<file path="src/rtl/marie_pkg.sv">
`default_nettype none
// ============================================================================
//  Module   : marie_pkg
//  Purpose  : Shared constants, opcode encoding and fetch FSM state type for
//             the MARIE fetch/decode stage.
//  Ports    : (package - none)
//  Revision : 1.0  initial release
// ============================================================================
package marie_pkg;

  localparam int ADDR_W   = 12;
  localparam int DATA_W   = 16;
  localparam int OPCODE_W = 4;

  // Instruction opcodes carried in IR[DATA_W-1 -: OPCODE_W]
  typedef enum logic [OPCODE_W-1:0] {
    OP_LOAD     = 4'h1,
    OP_STORE    = 4'h2,
    OP_ADD      = 4'h3,
    OP_SUBT     = 4'h4,
    OP_INPUT    = 4'h5,
    OP_OUTPUT   = 4'h6,
    OP_HALT     = 4'h7,
    OP_SKIPCOND = 4'h8,
    OP_JUMP     = 4'h9
  } opcode_t;

  typedef enum logic [2:0] {
    ST_IDLE      = 3'd0,
    ST_FETCH     = 3'd1,
    ST_MEM_WAIT  = 3'd2,
    ST_ISSUE     = 3'd3,
    ST_EXEC_WAIT = 3'd4,
    ST_HALT      = 3'd5
  } fetch_state_t;

  function automatic logic is_halt(input logic [OPCODE_W-1:0] op);
    return op == OP_HALT;
  endfunction

endpackage : marie_pkg
`default_nettype wire

</file>
<file path="src/rtl/marie_pc_reg.sv">
`default_nettype none
// ============================================================================
//  Module   : marie_pc_reg
//  Purpose  : Program counter register. Load has priority over increment;
//             the fetch increment and the skip increment both add one,
//             wrapping modulo 2^ADDR_W.
//  Ports    : clk, rst        clock / async active-high reset (PC=RESET_PC)
//             inc_en          post-fetch increment
//             skip_en         skip increment requested by execute
//             load_en         redirect PC to load_val
//             load_val        jump target
//             pc              current PC value
//  Revision : 1.0  initial release
// ============================================================================
module marie_pc_reg #(
  parameter int                 ADDR_W   = 12,
  parameter logic [ADDR_W-1:0]  RESET_PC = '0
) (
  input  logic              clk,
  input  logic              rst,
  input  logic              inc_en,
  input  logic              skip_en,
  input  logic              load_en,
  input  logic [ADDR_W-1:0] load_val,
  output logic [ADDR_W-1:0] pc
);

  logic [ADDR_W-1:0] pc_q;
  logic [ADDR_W-1:0] pc_d;

  always_comb begin
    pc_d = pc_q;
    if (load_en) begin
      pc_d = load_val;
    end else if (inc_en || skip_en) begin
      pc_d = pc_q + ADDR_W'(1);   // natural wrap 0xFFF -> 0x000
    end
  end

  always_ff @(posedge clk or posedge rst) begin
    if (rst) begin
      pc_q <= RESET_PC;
    end else begin
      pc_q <= pc_d;
    end
  end

  assign pc = pc_q;

endmodule : marie_pc_reg
`default_nettype wire

</file>
<file path="src/rtl/marie_fetch_unit.sv">
`default_nettype none
// ============================================================================
//  Module   : marie_fetch_unit
//  Purpose  : MARIE instruction fetch/decode stage. Reads M[PC], latches it
//             into IR, presents opcode/operand to execute over a valid/ready
//             handshake, waits for exec_done and applies jump/skip.
//  Ports    : clk, rst                    clock / async active-high reset
//             start                       begin fetching (IDLE only)
//             mem_rd_en, mem_addr         memory read strobe / address
//             mem_rdata                   read data, one cycle after strobe
//             instr_valid, exec_ready     issue handshake
//             opcode, operand             IR fields
//             pc_out                      current PC
//             exec_done, pc_load,
//             pc_load_val, skip           completion and PC redirect
//             halted                      Halt instruction fetched
//  Revision : 1.0  initial release
// ============================================================================
module marie_fetch_unit
  import marie_pkg::*;
#(
  parameter int ADDR_W   = marie_pkg::ADDR_W,
  parameter int DATA_W   = marie_pkg::DATA_W,
  parameter int OPCODE_W = marie_pkg::OPCODE_W,
  parameter int RESET_PC = 0
) (
  input  logic                clk,
  input  logic                rst,
  input  logic                start,
  output logic                mem_rd_en,
  output logic [ADDR_W-1:0]   mem_addr,
  input  logic [DATA_W-1:0]   mem_rdata,
  output logic                instr_valid,
  input  logic                exec_ready,
  output logic [OPCODE_W-1:0] opcode,
  output logic [ADDR_W-1:0]   operand,
  output logic [ADDR_W-1:0]   pc_out,
  input  logic                exec_done,
  input  logic                pc_load,
  input  logic [ADDR_W-1:0]   pc_load_val,
  input  logic                skip,
  output logic                halted
);

  fetch_state_t      state_q, state_d;
  logic [DATA_W-1:0] ir_q, ir_d;
  logic [ADDR_W-1:0] mem_addr_q, mem_addr_d;

  logic              pc_inc;
  logic              pc_skip;
  logic              pc_ld;
  logic [ADDR_W-1:0] pc;

  marie_pc_reg #(
    .ADDR_W   (ADDR_W),
    .RESET_PC (ADDR_W'(RESET_PC))
  ) u_pc_reg (
    .clk      (clk),
    .rst      (rst),
    .inc_en   (pc_inc),
    .skip_en  (pc_skip),
    .load_en  (pc_ld),
    .load_val (pc_load_val),
    .pc       (pc)
  );

  always_comb begin
    state_d    = state_q;
    ir_d       = ir_q;
    mem_addr_d = mem_addr_q;
    pc_inc     = 1'b0;
    pc_skip    = 1'b0;
    pc_ld      = 1'b0;

    case (state_q)
      ST_IDLE: begin
        if (start) state_d = ST_FETCH;
      end
      ST_FETCH: begin
        // Remember the address so mem_addr holds it once the strobe drops
        mem_addr_d = pc;
        state_d    = ST_MEM_WAIT;
      end
      ST_MEM_WAIT: begin
        ir_d   = mem_rdata;
        pc_inc = 1'b1;
        if (is_halt(mem_rdata[DATA_W-1 -: OPCODE_W])) begin
          state_d = ST_HALT;
        end else begin
          state_d = ST_ISSUE;
        end
      end
      ST_ISSUE: begin
        // exec_done here is deliberately ignored, even alongside exec_ready
        if (exec_ready) state_d = ST_EXEC_WAIT;
      end
      ST_EXEC_WAIT: begin
        if (exec_done) begin
          pc_ld   = pc_load;
          pc_skip = skip & ~pc_load;   // jump beats skip
          state_d = ST_FETCH;
        end
      end
      ST_HALT: begin
        state_d = ST_HALT;
      end
      default: begin
        state_d = ST_IDLE;
      end
    endcase
  end

  always_ff @(posedge clk or posedge rst) begin
    if (rst) begin
      state_q    <= ST_IDLE;
      ir_q       <= '0;
      mem_addr_q <= '0;
    end else begin
      state_q    <= state_d;
      ir_q       <= ir_d;
      mem_addr_q <= mem_addr_d;
    end
  end

  // Outputs decode from state so an asynchronous reset clears them at once
  assign mem_rd_en   = (state_q == ST_FETCH);
  assign mem_addr    = mem_rd_en ? pc : mem_addr_q;
  assign instr_valid = (state_q == ST_ISSUE);
  assign halted      = (state_q == ST_HALT);
  assign opcode      = ir_q[DATA_W-1 -: OPCODE_W];
  assign operand     = ir_q[ADDR_W-1:0];
  assign pc_out      = pc;

endmodule : marie_fetch_unit
`default_nettype wire

</file>
<file path="config.mk">
export PLATFORM = asap7
export DESIGN_NAME = marie_fetch_unit
export DESIGN_NICKNAME = d
export VERILOG_FILES = /design/src/rtl/marie_pkg.sv /design/src/rtl/marie_pc_reg.sv /design/src/rtl/marie_fetch_unit.sv
export SDC_FILE = /design/constraint.sdc
export NUM_CORES = 1
export LEC_CHECK = 0
export ABC_AREA = 0
export BUFFER_PORTS_ARGS = -buffer_cell BUFx4_ASAP7_75t_R
export CORE_AREA = 1 1 9 9.2
export CORNER = BC
export CTS_CLUSTER_SIZE = 30
export DETAILED_ROUTE_END_ITERATION = 10
export DIE_AREA = 0 0 10 10.2
export MAX_ROUTING_LAYER = M5
export PLACE_DENSITY_LB_ADDON = 0.2
export SLEW_MARGIN = 20
export SYNTH_ARGS = -nofsm -noshare
export SYNTH_HDL_FRONTEND = slang
export SYNTH_SLANG_ARGS = --single-unit
export TNS_END_PERCENT = 100
</file>
<file path="constraint.sdc">
# times in ps, capacitances in fF
create_clock -name clk -period 220 [get_ports clk]
set_clock_uncertainty 10 [all_clocks]
set_input_delay 11 -clock clk [delete_from_list [all_inputs] [get_ports clk]]
set_output_delay 11 -clock clk [all_outputs]
set_load 2 [all_outputs]
</file>
<file path="asap7_excerpts/config.mk">
# From asap7/config.mk (excerpt)
# A value set with ?= is a default, which the design's own settings replace.
export DONT_USE_CELLS          = *x1p*_ASAP7* *xp*_ASAP7*
export DONT_USE_CELLS          += SDF* ICG*
export PLACE_DENSITY ?= 0.60
export MIN_ROUTING_LAYER       ?= M2
export MIN_CLK_ROUTING_LAYER   ?= M4
export MAX_ROUTING_LAYER       ?= M7
</file>
<file path="asap7_excerpts/tech.lef">
# From asap7/lef/asap7_tech_1x_201209.lef (excerpt)
LAYER M1
  TYPE ROUTING ;
  DIRECTION VERTICAL ;
  PITCH 0.036 ;
  WIDTH 0.018 ;
END M1
LAYER M2
  TYPE ROUTING ;
  DIRECTION HORIZONTAL ;
  WIDTH 0.018 ;
  PITCH 0.045 0.036 ;
END M2
LAYER M3
  TYPE ROUTING ;
  DIRECTION VERTICAL ;
  PITCH 0.036 ;
  WIDTH 0.018 ;
END M3
LAYER M4
  TYPE ROUTING ;
  DIRECTION HORIZONTAL ;
  PITCH 0.048 ;
  WIDTH 0.024 ;
END M4
LAYER M5
  TYPE ROUTING ;
  DIRECTION VERTICAL ;
  PITCH 0.048 ;
  WIDTH 0.024 ;
END M5
LAYER M6
  TYPE ROUTING ;
  DIRECTION HORIZONTAL ;
  PITCH 0.064 ;
  WIDTH 0.032 ;
END M6
LAYER M7
  TYPE ROUTING ;
  DIRECTION VERTICAL ;
  PITCH 0.064 ;
  WIDTH 0.032 ;
  TYPE ROUTING ;
  DIRECTION VERTICAL ;
END M7
# From asap7/lef/asap7sc7p5t_28_R_1x_220121a.lef (excerpt)
SITE asap7sc7p5t
  CLASS CORE ;
  SIZE 0.054 BY 0.270 ;
END asap7sc7p5t
</file>
<file path="asap7_excerpts/setRC.tcl">
# From asap7/setRC.tcl (excerpt)
# Resistance in kohm and capacitance in fF, per um of wire. Final timing uses extracted values instead.
set_layer_rc -layer M2 -resistance 4.62311E-02 -capacitance 1.84542E-01
set_layer_rc -layer M3 -resistance 3.63251E-02 -capacitance 1.53955E-01
set_layer_rc -layer M4 -resistance 2.03083E-02 -capacitance 1.89434E-01
set_layer_rc -layer M5 -resistance 1.93005E-02 -capacitance 1.71593E-01
set_layer_rc -layer M6 -resistance 1.18619E-02 -capacitance 1.76146E-01
set_layer_rc -layer M7 -resistance 1.25311E-02 -capacitance 1.47030E-01
set_wire_rc -signal -resistance 3.23151E-02 -capacitance 1.73323E-01
set_wire_rc -clock -resistance 5.13971E-02 -capacitance 1.44549E-01
</file>
<file path="asap7_excerpts/cells.lib">
/* Excerpt of the cell library that the flow read, with its values unchanged. It holds, for a
   selection of cell families, the type with the most instances after synthesis of the first run. It
   also covers part of the worst setup path after layout of the first run. Delay tables are given
   for some arcs of that path. Units and nominal conditions, the same in each file, are given once.
   Everything else is left out. */
/* asap7/lib/NLDM/asap7sc7p5t_INVBUF_RVT_FF_nldm_220122.lib.gz */
library (asap7sc7p5t_INVBUF_RVT_FF_nldm_211120) {
  delay_model : table_lookup;
  capacitive_load_unit (1,ff);
  leakage_power_unit : "1pW";
  time_unit : "1ps";
  voltage_unit : "1V";
  nom_temperature : 0;
  nom_voltage : 0.77;
  operating_conditions (PVT_0P77V_0C) {
    process : 1;
    temperature : 0;
    voltage : 0.77;
  }
  lu_table_template (delay_template_7x7_x1) {
    variable_1 : input_net_transition;
    variable_2 : total_output_net_capacitance;
  }
  cell (BUFx6f_ASAP7_75t_R) {
    area : 0.1458;
    pin (Y) {
      direction : output;
      function : "A";
      max_capacitance : 184.32;
      timing () {
        related_pin : "A";
        timing_sense : positive_unate;
        timing_type : combinational;
        cell_fall (delay_template_7x7_x1) {
          index_1 ("5, 10, 20, 40, 80, 160, 320");
          index_2 ("2.88, 5.76, 11.52, 23.04, 46.08, 92.16, 184.32");
          values ( \
            "11.6621, 13.293, 16.0337, 20.8956, 30.1405, 48.369, 84.7359", \
            "13.3651, 14.9841, 17.745, 22.5971, 31.841, 50.0699, 86.4332", \
            "16.4406, 18.0847, 20.795, 25.6444, 34.9128, 53.1437, 89.5148", \
            "20.8547, 22.59, 25.426, 30.38, 39.6808, 57.9089, 94.2168", \
            "27.0463, 28.9333, 31.9833, 37.1106, 46.4456, 64.7215, 101.006", \
            "35.7222, 37.8226, 41.1084, 46.4533, 55.8543, 74.0139, 110.301", \
            "48.2373, 50.5824, 54.2681, 60.1279, 69.7688, 87.9994, 124.265" \
          );
        }
      }
    }
    pin (A) {
      direction : input;
      capacitance : 1.33316;
    }
  }
  cell (INVx1_ASAP7_75t_R) {
    area : 0.04374;
    leakage_power () {
      value : 32.6162;
    }
    pin (Y) {
      direction : output;
      function : "!A";
      max_capacitance : 46.08;
    }
    pin (A) {
      direction : input;
      capacitance : 0.683716;
    }
  }
  cell (INVx2_ASAP7_75t_R) {
    area : 0.05832;
    pin (Y) {
      direction : output;
      function : "!A";
      max_capacitance : 92.16;
      timing () {
        related_pin : "A";
        timing_sense : negative_unate;
        timing_type : combinational;
        cell_fall (delay_template_7x7_x1) {
          index_1 ("5, 10, 20, 40, 80, 160, 320");
          index_2 ("1.44, 2.88, 5.76, 11.52, 23.04, 46.08, 92.16");
          values ( \
            "4.47426, 6.20442, 9.5891, 16.3103, 29.6125, 56.3383, 109.688", \
            "5.5889, 7.70026, 11.1566, 17.8942, 31.1912, 57.9566, 111.218", \
            "7.02784, 9.84565, 14.151, 21.0103, 34.3626, 60.9401, 114.352", \
            "8.81972, 12.6278, 18.3764, 26.9845, 40.8532, 67.3162, 120.692", \
            "10.8972, 15.9492, 23.5895, 35.3561, 52.8341, 80.2448, 133.61", \
            "13.0908, 19.7824, 30.0078, 45.5245, 69.041, 104.484, 160.105", \
            "14.6247, 23.7224, 37.5652, 58.4144, 90.0868, 136.842, 207.862" \
          );
        }
      }
    }
    pin (A) {
      direction : input;
      capacitance : 1.32045;
    }
  }
}
/* asap7/lib/NLDM/asap7sc7p5t_OA_RVT_FF_nldm_211120.lib.gz */
library (asap7sc7p5t_OA_RVT_FF_nldm_211120) {
  cell (OA21x2_ASAP7_75t_R) {
    area : 0.10206;
    leakage_power () {
      value : 118.393;
    }
    pin (Y) {
      direction : output;
      function : "(A1 * B) + (A2 * B)";
      max_capacitance : 92.16;
    }
    pin (A1) {
      direction : input;
      capacitance : 0.618357;
    }
    pin (A2) {
      direction : input;
      capacitance : 0.64849;
    }
    pin (B) {
      direction : input;
      capacitance : 0.636321;
    }
  }
}
/* asap7/lib/NLDM/asap7sc7p5t_SIMPLE_RVT_FF_nldm_211120.lib.gz */
library (asap7sc7p5t_SIMPLE_RVT_FF_nldm_250407) {
  cell (NAND2x1_ASAP7_75t_R) {
    area : 0.08748;
    cell_leakage_power : 73.0228;
    leakage_power () {
      value : 73.0228;
    }
    pin (Y) {
      direction : output;
      function : "(!A) + (!B)";
      max_capacitance : 46.08;
    }
    pin (A) {
      direction : input;
      capacitance : 1.07898;
    }
    pin (B) {
      direction : input;
      capacitance : 1.08055;
    }
  }
}
/* asap7/lib/NLDM/asap7sc7p5t_SEQ_RVT_FF_nldm_220123.lib */
library (asap7sc7p5t_SEQ_RVT_FF_nldm_220123) {
  lu_table_template (delay_template_7x7) {
    variable_1 : input_net_transition;
    variable_2 : total_output_net_capacitance;
  }
  cell (DFFASRHQNx1_ASAP7_75t_R) {
    area : 0.37908;
    leakage_power () {
      value : 190.671;
    }
    pin (QN) {
      direction : output;
      function : "IQN";
      max_capacitance : 46.08;
      timing () {
        related_pin : "CLK";
        timing_sense : non_unate;
        timing_type : rising_edge;
        cell_rise (delay_template_7x7) {
          index_1 ("5, 10, 20, 40, 80, 160, 320");
          index_2 ("0.72, 1.44, 2.88, 5.76, 11.52, 23.04, 46.08");
          values ( \
            "36.9439, 40.4758, 46.3054, 55.9834, 72.4464, 103.23, 163.707", \
            "38.459, 42.001, 47.8334, 57.5094, 74.0094, 104.727, 165.441", \
            "41.1668, 44.7092, 50.5411, 60.2201, 76.7139, 107.432, 168.159", \
            "45.1073, 48.6359, 54.4694, 64.1477, 80.6348, 111.372, 172.001", \
            "50.24, 53.786, 59.6159, 69.2883, 85.7843, 116.456, 177.253", \
            "56.9003, 60.432, 66.263, 75.9417, 92.3965, 123.158, 183.723", \
            "64.9872, 68.507, 74.3301, 83.9773, 100.474, 131.281, 191.669" \
          );
        }
      }
    }
    pin (CLK) {
      direction : input;
      capacitance : 0.503152;
    }
    pin (D) {
      direction : input;
      capacitance : 0.623429;
    }
    pin (RESETN) {
      direction : input;
      capacitance : 0.802909;
    }
    pin (SETN) {
      direction : input;
      capacitance : 1.16446;
    }
    ff (IQN,IQNN) {
      clear : "!SETN";
      clocked_on : "CLK";
      next_state : "!D";
      preset : "!RESETN";
    }
  }
}
</file>
Yosys cells after proc, flatten, opt, wreduce, memory -nomap -nowiden

Index checks and enable logic that the tools add are counted.

Bits in registers: 43
Input bits: 35
Output and inout port bits: 43
Word-level logic and storage cells: 33

Add/subtract/negate cells: 1
Equal/unequal tests: 9
Muxes and demuxes: 13
Bitwise gates (word level): 2
Reductions and logical operators: 4

Operator list:

| kind                    | count |
|---|---|
| $mux W12                | 3 |
| $pmux W3 S6             | 1 |
| $add A12 B1 Y12 const B | 1 |
| $mux W3                 | 4 |
| $eq A3 B2 Y1 const B    | 2 |
| $eq A3 B3 Y1 const B    | 2 |
| $mux W1                 | 5 |
| $eq A4 B3 Y1 const B    | 1 |
| $ne A2 B2 Y1 const B    | 2 |
| $eq A3 B1 Y1 const B    | 1 |
| $logic_not A3 Y1        | 1 |
| $reduce_and A3 Y1       | 1 |
| $ne A2 B1 Y1 const B    | 1 |
| $reduce_bool A2 Y1      | 1 |
| $and A1 B1 Y1           | 1 |
| $logic_or A1 B1 Y1      | 1 |
| $not A1 Y1              | 1 |

Logic depth before layout (Yosys ltp)

Gate-level depths: netlist of the first run.

Word-level depth: 7
Depth in mapped cells: 7
Depth with buffers taken out: 5

Modules after synthesis

A second synthesis of the first run with hierarchy kept.

Cells, all modules: 221
Area, all modules: 32.586 um^2

By module, submodules not included:

| module           | instances | cells an instance | area an instance (um^2) | sequential area each (um^2) |
|---|---|---|---|---|
| marie_fetch_unit | 1         | 137               | 21.170                  | 11.751 |
| marie_pc_reg     | 1         | 84                | 11.416                  | 4.549 |

Worst setup path before layout of the first run

No wires, ideal clock.

Path kind: register to register
From: reg state_q[1]
To: reg u_pc_reg.pc_q[2], in the netlist u_pc_reg.pc[2]
Setup time: 14.8 ps
Data arrival time: 173.6 ps
Required time: 195.2 ps
Path slack: 21.6 ps
Stages on the path, launching flop included: 7
Buffers on the path: 1
Period minus slack after synthesis: 198.4 ps
Cell sequence: DFFASRHQNx1 > OA211x2 > AND3x1 > OR2x2 > BUFx3 > NAND2x1 > OA211x2

Word-level cells in the longest chain between the ends: 4
Elaborated cells between the ends (all ways): 8
Those cells by class: eq/ne: 2; mux: 4; reduce/logical: 2

Ends and longest elaborated chain:

| element                                      | RTL line                | text |
|---|---|---|
| start: declaration                           | marie_fetch_unit.sv:45  | `fetch_state_t state_q, state_d;` |
| start signal: assignment                     | marie_fetch_unit.sv:119 | `state_q <= state_d;` |
| $eq A3 B2 Y1 or $eq A3 B3 Y1 (tied branches) | marie_fetch_unit.sv:75  | `case (state_q)` |
| $mux W1                                      | marie_fetch_unit.sv:75  |  |
| $logic_or A1 B1 Y1                           | marie_pc_reg.sv:35      | `end else if (inc_en \|\| skip_en) begin` |
| $reduce_bool A2 Y1 (no source line)          | --                      |  |
| end signal: assignment                       | marie_pc_reg.sv:44      | `pc_q <= pc_d;` |
| end: declaration                             | marie_pc_reg.sv:28      | `logic [ADDR_W-1:0] pc_q;` |

Parallel ways exist; a longest one is shown, timed or not.
A chain may end at the register's enable or synchronous reset.

Worst setup path after layout of the first run

From: reg state_q[1]
To: out mem_addr[6]

Word-level cells in the longest chain between the ends: 2

Ends and longest elaborated chain:

| element          | RTL line                | text |
|---|---|---|
| $eq A3 B1 Y1     | marie_fetch_unit.sv:126 | `assign mem_rd_en = (state_q == ST_FETCH);` |
| $mux W12         | --                      |  |
| end: declaration | marie_fetch_unit.sv:31  | `output logic [ADDR_W-1:0] mem_addr,` |

No other way between the ends.

Use of the excerpt's cells after synthesis of the first run

Cells by type:

| library cell                  | count | area of all instances (um^2) |
|---|---|---|
| DFFASRHQNx1                   | 43    | 16.300 |
| INVx1                         | 39    | 1.706 |
| OA21x2                        | 38    | 3.878 |
| NAND2x1                       | 17    | 1.487 |
| BUFx6f                        | 1     | 0.146 |
| INVx2                         | 1     | 0.058 |
| types not in the excerpt (21) | 89    | 8.602 |
| total                         | 228   | 32.178 |

Worst setup path after layout of the first run, arc by arc

Extracted parasitics: loads include the wires, and delays are computed at the effective capacitance, not at the whole load.

Path kind: register to output
Launch clock arrival: 39.5 ps

Arcs:

| library cell | timing arc | edge in and out | wire delay to the input (ps) | input transition (ps) | output load (fF) | cell delay (ps) | output arrival (ps) |
|---|---|---|---|---|---|---|---|
| DFFASRHQNx1  | CLK->QN    | rise->rise      | 0.0                          | 27.1                  | 2.43             | 50.0            | 89.5 |
| INVx2        | A->Y       | rise->fall      | 0.3                          | 25.0                  | 1.53             | 7.6             | 97.4 |
| OR3x2        | C->Y       | fall->fall      | 0.1                          | 9.3                   | 6.27             | 33.2            | 130.8 |
| BUFx6f       | A->Y       | fall->fall      | 0.8                          | 23.3                  | 7.69             | 19.5            | 151.1 |
| NAND2x1      | B->Y       | fall->rise      | 0.6                          | 10.9                  | 0.84             | 8.3             | 160.0 |
| OA21x2       | B->Y       | rise->rise      | 0.1                          | 12.5                  | 1.41             | 17.5            | 177.6 |
| BUFx4        | A->Y       | rise->rise      | 0.1                          | 8.6                   | 2.19             | 18.4            | 196.0 |

Data arrival time: 196.2 ps
Required time: 199.0 ps
Path slack: 2.8 ps

==> flow_metrics.tcl, run 1 <==
set metrics [dict create \
    hold_slack_ps 0.414 \
    ys_seq_area_frac 0.507 \
    ys_ff_latch 43 \
    finalPower_mw 1.83 \
    synthCells 228 \
    rows 30 \
    fillers 341 \
    synth_top_cell_by_area "DFFASRHQNx1" \
    routedWlPerCell_um 1.60 \
    synth.avg_cell_area_um2 0.141 \
    cts_tree "built" \
    slew_headroom 0.683 \
    final_common_cell "BUFx4" \
    grt_max_degree 44 \
    seq_area_um2 16.3 \
    holdCritStartpoint "pc_load_val[6]" \
    peakVddDrop_mv 8.25 \
    multi_input_area_um2 13.2 \
    antenna_cells 0 \
    rsz0062_at_grt "yes" \
    fin_nets 443 \
    crit_path_end_kind "primary output" \
    gp_congestion 0.551 \
    clock_latency_ps 40 \
    ys_types 27 \
    crit_arrival_ps 196 \
    reg2reg_slack_ps 9 \
    die_area_um2 102 \
    rr_endpoint "u_pc_reg.pc[3]$_DFFE_PP0P_" \
    yosys-top-cells-area "DFFASRHQNx1 (51%), OA21x2 (12%), INVx1 (5.3%)" \
    path_class "flip-flop to primary output" \
    vias 2758 \
    mostFrequentLayoutCells "BUFx4 (76), BUFx2 (57), DFFASRHQNx1 (43), TIEHIx1 (43)" \
    synth-async-reset-ratio 1.00 \
    avgViaCountPerCell 5.89 \
    status "complete, no violations" \
    fin_crit_sh 0.987 \
    crit_start "state_q[1]$_DFFE_PP0P_" \
    numPortBuffers 77 \
    dpl.hpwl_um 515 \
    synth.yosys.warnings 1 \
    max_clock_freq_mhz 4600 \
    cp.required_ps 199 \
    wl_um 749 \
    reg2regPathDepth 6 \
    cellPowerDensity_nw_per_um2 37800 \
    p_leak_nw 27.6 \
    first_pass_iters 2 \
    endpoint "mem_addr[6]" \
    setup_viol 0 \
    syn_to_final_growth_pct 50.7 \
    ys.flop_type "DFFASRHQNx1" \
    grt_pass1_vias 2672 \
    maxSlewViolCount 0 \
    start_util 0.500 \
    cts_inserted_buffers 5 \
    cts.clk_slew.worst_paths_ps 27 \
    drt_iter0_drc 57 \
    start_kind "flip-flop" \
    drive_above_1_share 0.529 \
    tightest_slew_ps 101 \
    track_usage 0.121 \
    hold_viol 0 \
    ioPinCount 78 \
    syn_area_um2 32.2 \
    coreArea_um2 64.3 \
    fin_crit_ps 217 \
    drcViolationCount 0 \
    synth_top_cell_area_share 0.507 \
    tns_ps 0 \
    path_max_fanout 6 \
    holdCritPathClass "input pin to flip-flop" \
    cts_root_buffer "BUFx2" \
    cts.sinks 43 \
    die_y_um 10.2 \
    overflow 0 \
    grt_first_pass_wirelength_um 1210 \
    ant_nets 0 \
    cts_buffer_depth 2 \
    die_width_um 10 \
    drv_cap 0 \
    reg2reg_from "state_q[1]$_DFFE_PP0P_" \
    htreeDepth 2 \
]
-- power by group --
| part | switching [mW] | internal, mW |
|---|---|---|
| Sequential | 0.0841 | 0.508 |
| Combinational | 0.487 | 0.624 |
| Clock | 0.0919 | 0.0393 |
-- critical path, stage by stage, from the launching register on --
cell         delay, ps
DFFASRHQNx1         50
INVx2                8
OR3x2               33
BUFx6f              20
NAND2x1              8
OA21x2              18
BUFx4               18
-- layout make-up --
type,count,area share
Timing Repair Buffer,142,0.270
Clock inverter,1,0.00150
Clock buffer,6,0.00902
Sequential cell,43,0.336
Inverter,40,0.0367
Tie cell,43,0.0388
Multi-Input combinational cell,133,0.271
Tap cell,60,0.0361
-- registers in the layout, indices dropped and copies added (netlist names) --
| register | flops |
|---|---|
| state_q | 3 |
| u_pc_reg.pc | 12 |
| ir_q | 16 |
| mem_addr_q | 12 |
-- stage by stage --
step / instance area, µm² / utilization / setup slack [ps] / cells
2_1_floorplan: 34.0 / - / 21.6 / 270
3_3_place_gp: 43.4 / 0.675 / 17.2 / 404
3_5_place_dp: 43.4 / 0.675 / 16.4 / 404
4_1_cts: 47.5 / 0.739 / -1.06 / 457
5_1_grt: 48.5 / 0.754 / -2.38 / 468
6_report: 48.5 / 0.754 / 2.76 / 468
-- synth_stat cells (4+ instances only) --
master       count
BUFx3            4
DFFASRHQNx1     43
OR2x2           16
OA211x2          7
AO32x1           4
INVx1           39
AOI21x1          5
OR3x1            9
BUFx2            6
OA21x2          38
NAND2x1         17
AND3x1           6
AO22x1           4
AO21x1          14
-- logic make-up after synthesis --
group	share of synthesized area
AND/OR/NAND/NOR	0.163
AO/OA/AOI/OAI	0.246
buffers and inverters	0.0838
other	0.00136
flip-flops	0.507
-- worst min path at each step --
| stage | end | cells past startpoint |
|---|---|---|
| 6_report | u_pc_reg.pc[6]$_DFFE_PP0P_ | 5 |
| 2_1_floorplan | u_pc_reg.pc[11]$_DFFE_PP0P_ | 2 |
| 3_3_place_gp | u_pc_reg.pc[11]$_DFFE_PP0P_ | 3 |
| 5_1_grt | ir_q[2]$_DFFE_PP0P_ | 4 |
| 3_5_place_dp | u_pc_reg.pc[11]$_DFFE_PP0P_ | 3 |
| 4_1_cts | u_pc_reg.pc[10]$_DFFE_PP0P_ | 5 |
-- routing by layer --
layer	vias to the layer above	global-route usage	wire length [µm]
M1	1070	-	-
M2	1467	0.198	267
M3	169	0.188	357
M4	52	0.0313	75
M5	0	0.0364	49
M6	0	-	0
M7	-	-	0
-- timing repair --
action	CTS	global route
hold buffers	40	11
setup buffers	4	1
resized for setup	8	4
cloned	2	0
pin swaps	1	1
setup endpoints to repair	13	12
endpoints found under the hold margin	74	11
Power figures use the tool's default switching activity.
==> run 2, diff against run 1 <==
- CAP_MARGIN: unset -> 0
- clock period: 220 -> 245 ps (I/O delays scaled with it)
==> flow_metrics.tcl, run 2 (same netlist as run 1, synthesis figures left out) <==
set metrics [dict create \
    tns_ps 0 \
    mostFrequentLayoutCells "BUFx4 (77), DFFASRHQNx1 (43), TIEHIx1 (43), BUFx2 (40), INVx1 (39)" \
    cts.sinks 43 \
    hold_slack_ps 2.11 \
    preCtsSetupSlack_ps 40.3 \
    path_class "flip-flop to primary output" \
    largest_register "ir_q" \
    seq_power_share 0.342 \
    swShare 0.363 \
    stdcell_count 443 \
    gp_congestion 0.527 \
    ant_nets 0 \
    cp.required_ps 223 \
    antenna_cells 0 \
    coreArea_um2 64.3 \
    fin_crit_ps 234 \
    wl_um 696 \
    avgViaCountPerCell 5.94 \
    dpl.hpwl_um 515 \
    grt_max_degree 44 \
    hold_viol 0 \
    vias 2631 \
    htreeDepth 2 \
    crit_path_max_incr_delay_ps 45 \
    ioPinCount 78 \
    p_clk_frac 0.069 \
    slew_headroom 0.680 \
    drive_above_1_share 0.493 \
    status "complete, no violations" \
    combPwrFrac 0.589 \
    fin_ws_ps 10.9 \
    cts_tree "built" \
    drcViolationCount 0 \
    clock_latency_ps 38 \
    max_clock_freq_mhz 4270 \
    first_pass_iters 3 \
    fin_nets 419 \
    routedWlPerCell_um 1.57 \
    rsz0062_at_grt "no" \
    rows 30 \
    track_usage 0.113 \
    cellPowerDensity_nw_per_um2 34000 \
    die_y_um 10.2 \
    postLayoutCellArea_um2 46.2 \
    cts_inserted_buffers 5 \
    worst_path_max_delay_cell "DFFASRHQNx1" \
    crit_family "buffers and inverters" \
    critical_path_buf_inv_count 3 \
    place_inst 401 \
    syn_to_final_growth_pct 43.7 \
    die_width_um 10 \
    p_leak_nw 25.7 \
    place_area_um2 43.1 \
    holdCritPathClass "input pin to flip-flop" \
    cts_root_buffer "BUFx2" \
    utilization 0.719 \
    start_util 0.500 \
    grt_first_pass_wirelength_um 1150 \
    fin_crit_sh 0.956 \
    setup_viol 0 \
    fillers 377 \
    largest_reg_flops 16 \
    multi_input_area_um2 13.1 \
    cts.clk_slew.worst_paths_ps 25 \
    crit_arrival_ps 212 \
    start_kind "flip-flop" \
    tightest_slew_ps 102 \
    power.switching_mw 0.572 \
    path_max_fanout 25 \
    peakVddDrop_mv 7.84 \
    final_common_cell "BUFx4" \
    path_cells "INVx1 > OR3x1 > BUFx4f > NAND2x1 > OA21x2 > BUFx4" \
    drt_iter0_drc 55 \
    grt_pass1_vias 2578 \
    maxSlewViolCount 0 \
    cts_buffer_depth 2 \
    intPower_mw 1.00 \
    finalPower_mw 1.57 \
    seq_area_um2 16.3 \
    overflow 0 \
    drv_cap 0 \
    crit_path_end_kind "primary output" \
    die_area_um2 102 \
    numPortBuffers 77 \
]
[run 2: routing by layer]
metal  GRT usage  vias up  wire length, µm
M5        0.0330        0               38
M7             -        -                0
M6             -        0                0
M1             -     1021                -
M2         0.189     1399              257
M3         0.170      162              332
M4        0.0325       49               67
[run 2: what timing repair did]
| action | CTS | global route |
|---|---|---|
| setup buffers | 2 | 0 |
| gates resized for setup | 1 | 0 |
| setup endpoints to repair | 12 | 0 |
| hold buffers | 33 | 1 |
| endpoints found under the hold margin | 56 | 1 |
[run 2: area by class of cell]
cell class / count / share of cell area
clock buffer: 6 / 0.00946
inverter: 40 / 0.0381
multi-input combinational: 133 / 0.284
sequential: 43 / 0.352
tap: 60 / 0.0378
tie: 43 / 0.0407
timing repair buffer: 118 / 0.237
[run 2: tightest hold or removal path, cell delays in order]
cell	delay (ps)
BUFx2	10
BUFx4	17
INVx1	8
NAND2x1	6
OA21x2	11
[run 2: power groups by stage]
stage	Sequential [mW]	Combinational (mW)	Clock, mW
detailed placement	0.553	0.902	0
global placement	0.551	0.894	0
finish	0.538	0.926	0.108
global route	0.545	0.967	0.115
floorplan	0.541	0.607	0
CTS	0.538	0.931	0.110
[run 2: worst paths after layout]
path                       slack (ps)                           to                         from  cells past startpoint
min in group asynchronous           5         ir_q[11]$_DFFE_PP0P_                          rst                      4
setup / recovery                   11                  mem_addr[7]       state_q[2]$_DFFE_PP0P_                      6
max in group asynchronous         191     mem_addr_q[10]$_DFF_PP0_                          rst                      4
hold / removal                      2         ir_q[15]$_DFFE_PP0P_                mem_rdata[15]                      5
setup reg to reg                   33   u_pc_reg.pc[3]$_DFFE_PP0P_       state_q[1]$_DFFE_PP0P_                      6
hold reg to reg                    34  u_pc_reg.pc[10]$_DFFE_PP0P_  u_pc_reg.pc[10]$_DFFE_PP0P_                      1
==> run 3, diff against run 2 <==
- CELL_PAD_IN_SITES_DETAIL_PLACEMENT: unset -> 2
- CELL_PAD_IN_SITES_GLOBAL_PLACEMENT: unset -> 2
- CORE_AREA: 1 1 9 9.2 -> 1 1 11 11.2
- DIE_AREA: 0 0 10 10.2 -> 0 0 12 12.2
==> flow_metrics.tcl, run 3 (same netlist as run 1, synthesis figures left out) <==
set metrics [dict create \
    cts_inserted_buffers 5 \
    critical_path_buf_inv_count 3 \
    peakVddDrop_mv 7.63 \
    largest_reg_flops 16 \
    syn_to_final_growth_pct 51.0 \
    tightest_slew_ps 112 \
    p_leak_nw 27.0 \
    ioPinCount 78 \
    intPower_mw 1.04 \
    clock_latency_ps 42 \
    dpl.hpwl_um 622 \
    path_max_fanout 25 \
    drt_iter0_drc 30 \
    crit_family "buffers and inverters" \
    crit_path_end_kind "primary output" \
    maxSlewViolCount 0 \
    final_common_cell "BUFx4" \
    cellPowerDensity_nw_per_um2 33600 \
    overflow 0 \
    fin_nets 440 \
    coreArea_um2 99.3 \
    gp_congestion 0.535 \
    cts_tree "built" \
    m4RoutedLength_um 36 \
    ant_nets 0 \
    fin_crit_sh 0.967 \
    start_util 0.324 \
    status "complete, no violations" \
    numPortBuffers 77 \
    grt_first_pass_wirelength_um 1410 \
    place_area_um2 43.6 \
    seq_power_share 0.330 \
    swShare 0.363 \
    setup_viol 0 \
    start_kind "flip-flop" \
    hold_viol 0 \
    crit_path_max_incr_delay_ps 50 \
    first_pass_iters 3 \
    max_clock_freq_mhz 4220 \
    drv_cap 0 \
    finalPower_mw 1.63 \
    wl_m3_um 433 \
    p_clk_frac 0.093 \
    vias 2744 \
    track_usage 0.0965 \
    drcViolationCount 0 \
    mostFrequentLayoutCells "BUFx4 (77), BUFx2 (63), DFFASRHQNx1 (43), TIEHIx1 (43)" \
    slew_headroom 0.649 \
    m2_length_um 350 \
    cts.sinks 43 \
    die_y_um 12.2 \
    die_width_um 12 \
    die_area_um2 146 \
    stdcell_count 480 \
    utilization 0.489 \
    path_class "flip-flop to primary output" \
    combPwrFrac 0.577 \
    hold_slack_ps 1.69 \
    grt_max_degree 28 \
    fin_ws_ps 7.97 \
    path_cells "INVx2 > OR3x1 > BUFx6f > NAND2x1 > OA21x2 > BUFx4" \
    grt_pass1_vias 2849 \
    cts_root_buffer "BUFx2" \
    routedWlPerCell_um 1.82 \
    tns_ps 0 \
    power.switching_mw 0.594 \
    rows 37 \
    holdCritPathClass "input pin to flip-flop" \
    worst_path_max_delay_cell "DFFASRHQNx1" \
    antenna_cells 0 \
    postLayoutCellArea_um2 48.6 \
    drive_above_1_share 0.525 \
    largest_register "ir_q" \
    preCtsSetupSlack_ps 35.4 \
    crit_arrival_ps 215 \
    avgViaCountPerCell 5.72 \
    cp.required_ps 223 \
    cts.clk_slew.worst_paths_ps 29 \
    cts_buffer_depth 2 \
    wl_um 872 \
    htreeDepth 2 \
    fin_crit_ps 237 \
    place_inst 414 \
]
run 3: changes by cell type in the layout (fill, tap and decap cells not counted), sizes merged:
cell,change
BUF,+23
run 3: worst min-delay path, cell delays in order:
cell and delay [ps]:
BUFx2 10, BUFx4 17, INVx1 6, AO21x1 14, AOI21x1 7
run 3: power by group through the flow:
stage / combinational [mW] / clock, mW / sequential [mW]
2_1_floorplan: 0.607 / 0 / 0.541
3_3_place_gp: 0.908 / 0 / 0.552
3_5_place_dp: 0.914 / 0 / 0.554
4_1_cts: 0.947 / 0.155 / 0.540
5_1_grt: 0.991 / 0.162 / 0.547
6_report: 0.942 / 0.153 / 0.539
run 3: final cells by class:
type	count	area, µm²
clock buffer	8	0.744
fill	697	50.7
inverter	40	1.78
multi-input combinational	133	13.1
sequential	43	16.3
tap	74	2.16
tie	43	1.88
timing repair buffer	139	12.6
run 3: path summary, 6_finish.rpt:
kind | startpoint | to | slack [ps] | depth (start not counted)
max in group asynchronous | rst | ir_q[3]$_DFFE_PP0P_ | 147 | 5
setup / recovery | state_q[2]$_DFFE_PP0P_ | mem_addr[10] | 8 | 6
hold reg to reg | u_pc_reg.pc[9]$_DFFE_PP0P_ | u_pc_reg.pc[9]$_DFFE_PP0P_ | 32 | 1
min in group asynchronous | rst | ir_q[9]$_DFFE_PP0P_ | 11 | 4
setup reg to reg | state_q[1]$_DFFE_PP0P_ | u_pc_reg.pc[3]$_DFFE_PP0P_ | 33 | 6
hold / removal | pc_load_val[6] | u_pc_reg.pc[6]$_DFFE_PP0P_ | 2 | 5
run 3: layer usage:
layer / up-vias / share of wire / GRT usage
M5: 0 / 0.058 / 0.0298
M3: 116 / 0.50 / 0.152
M6: 0 / 0 / -
M1: 1065 / - / -
M7: - / 0 / -
M2: 1507 / 0.40 / 0.161
M4: 56 / 0.041 / 0.0195
run 3: what timing repair did:
action / 4_1_cts / 5_1_grt
hold buffers: 46 / 10
endpoints found under the setup margin: 12 / 0
endpoints found under the hold margin: 47 / 10
setup buffers: 2 / 0
gates resized for setup: 1 / 0
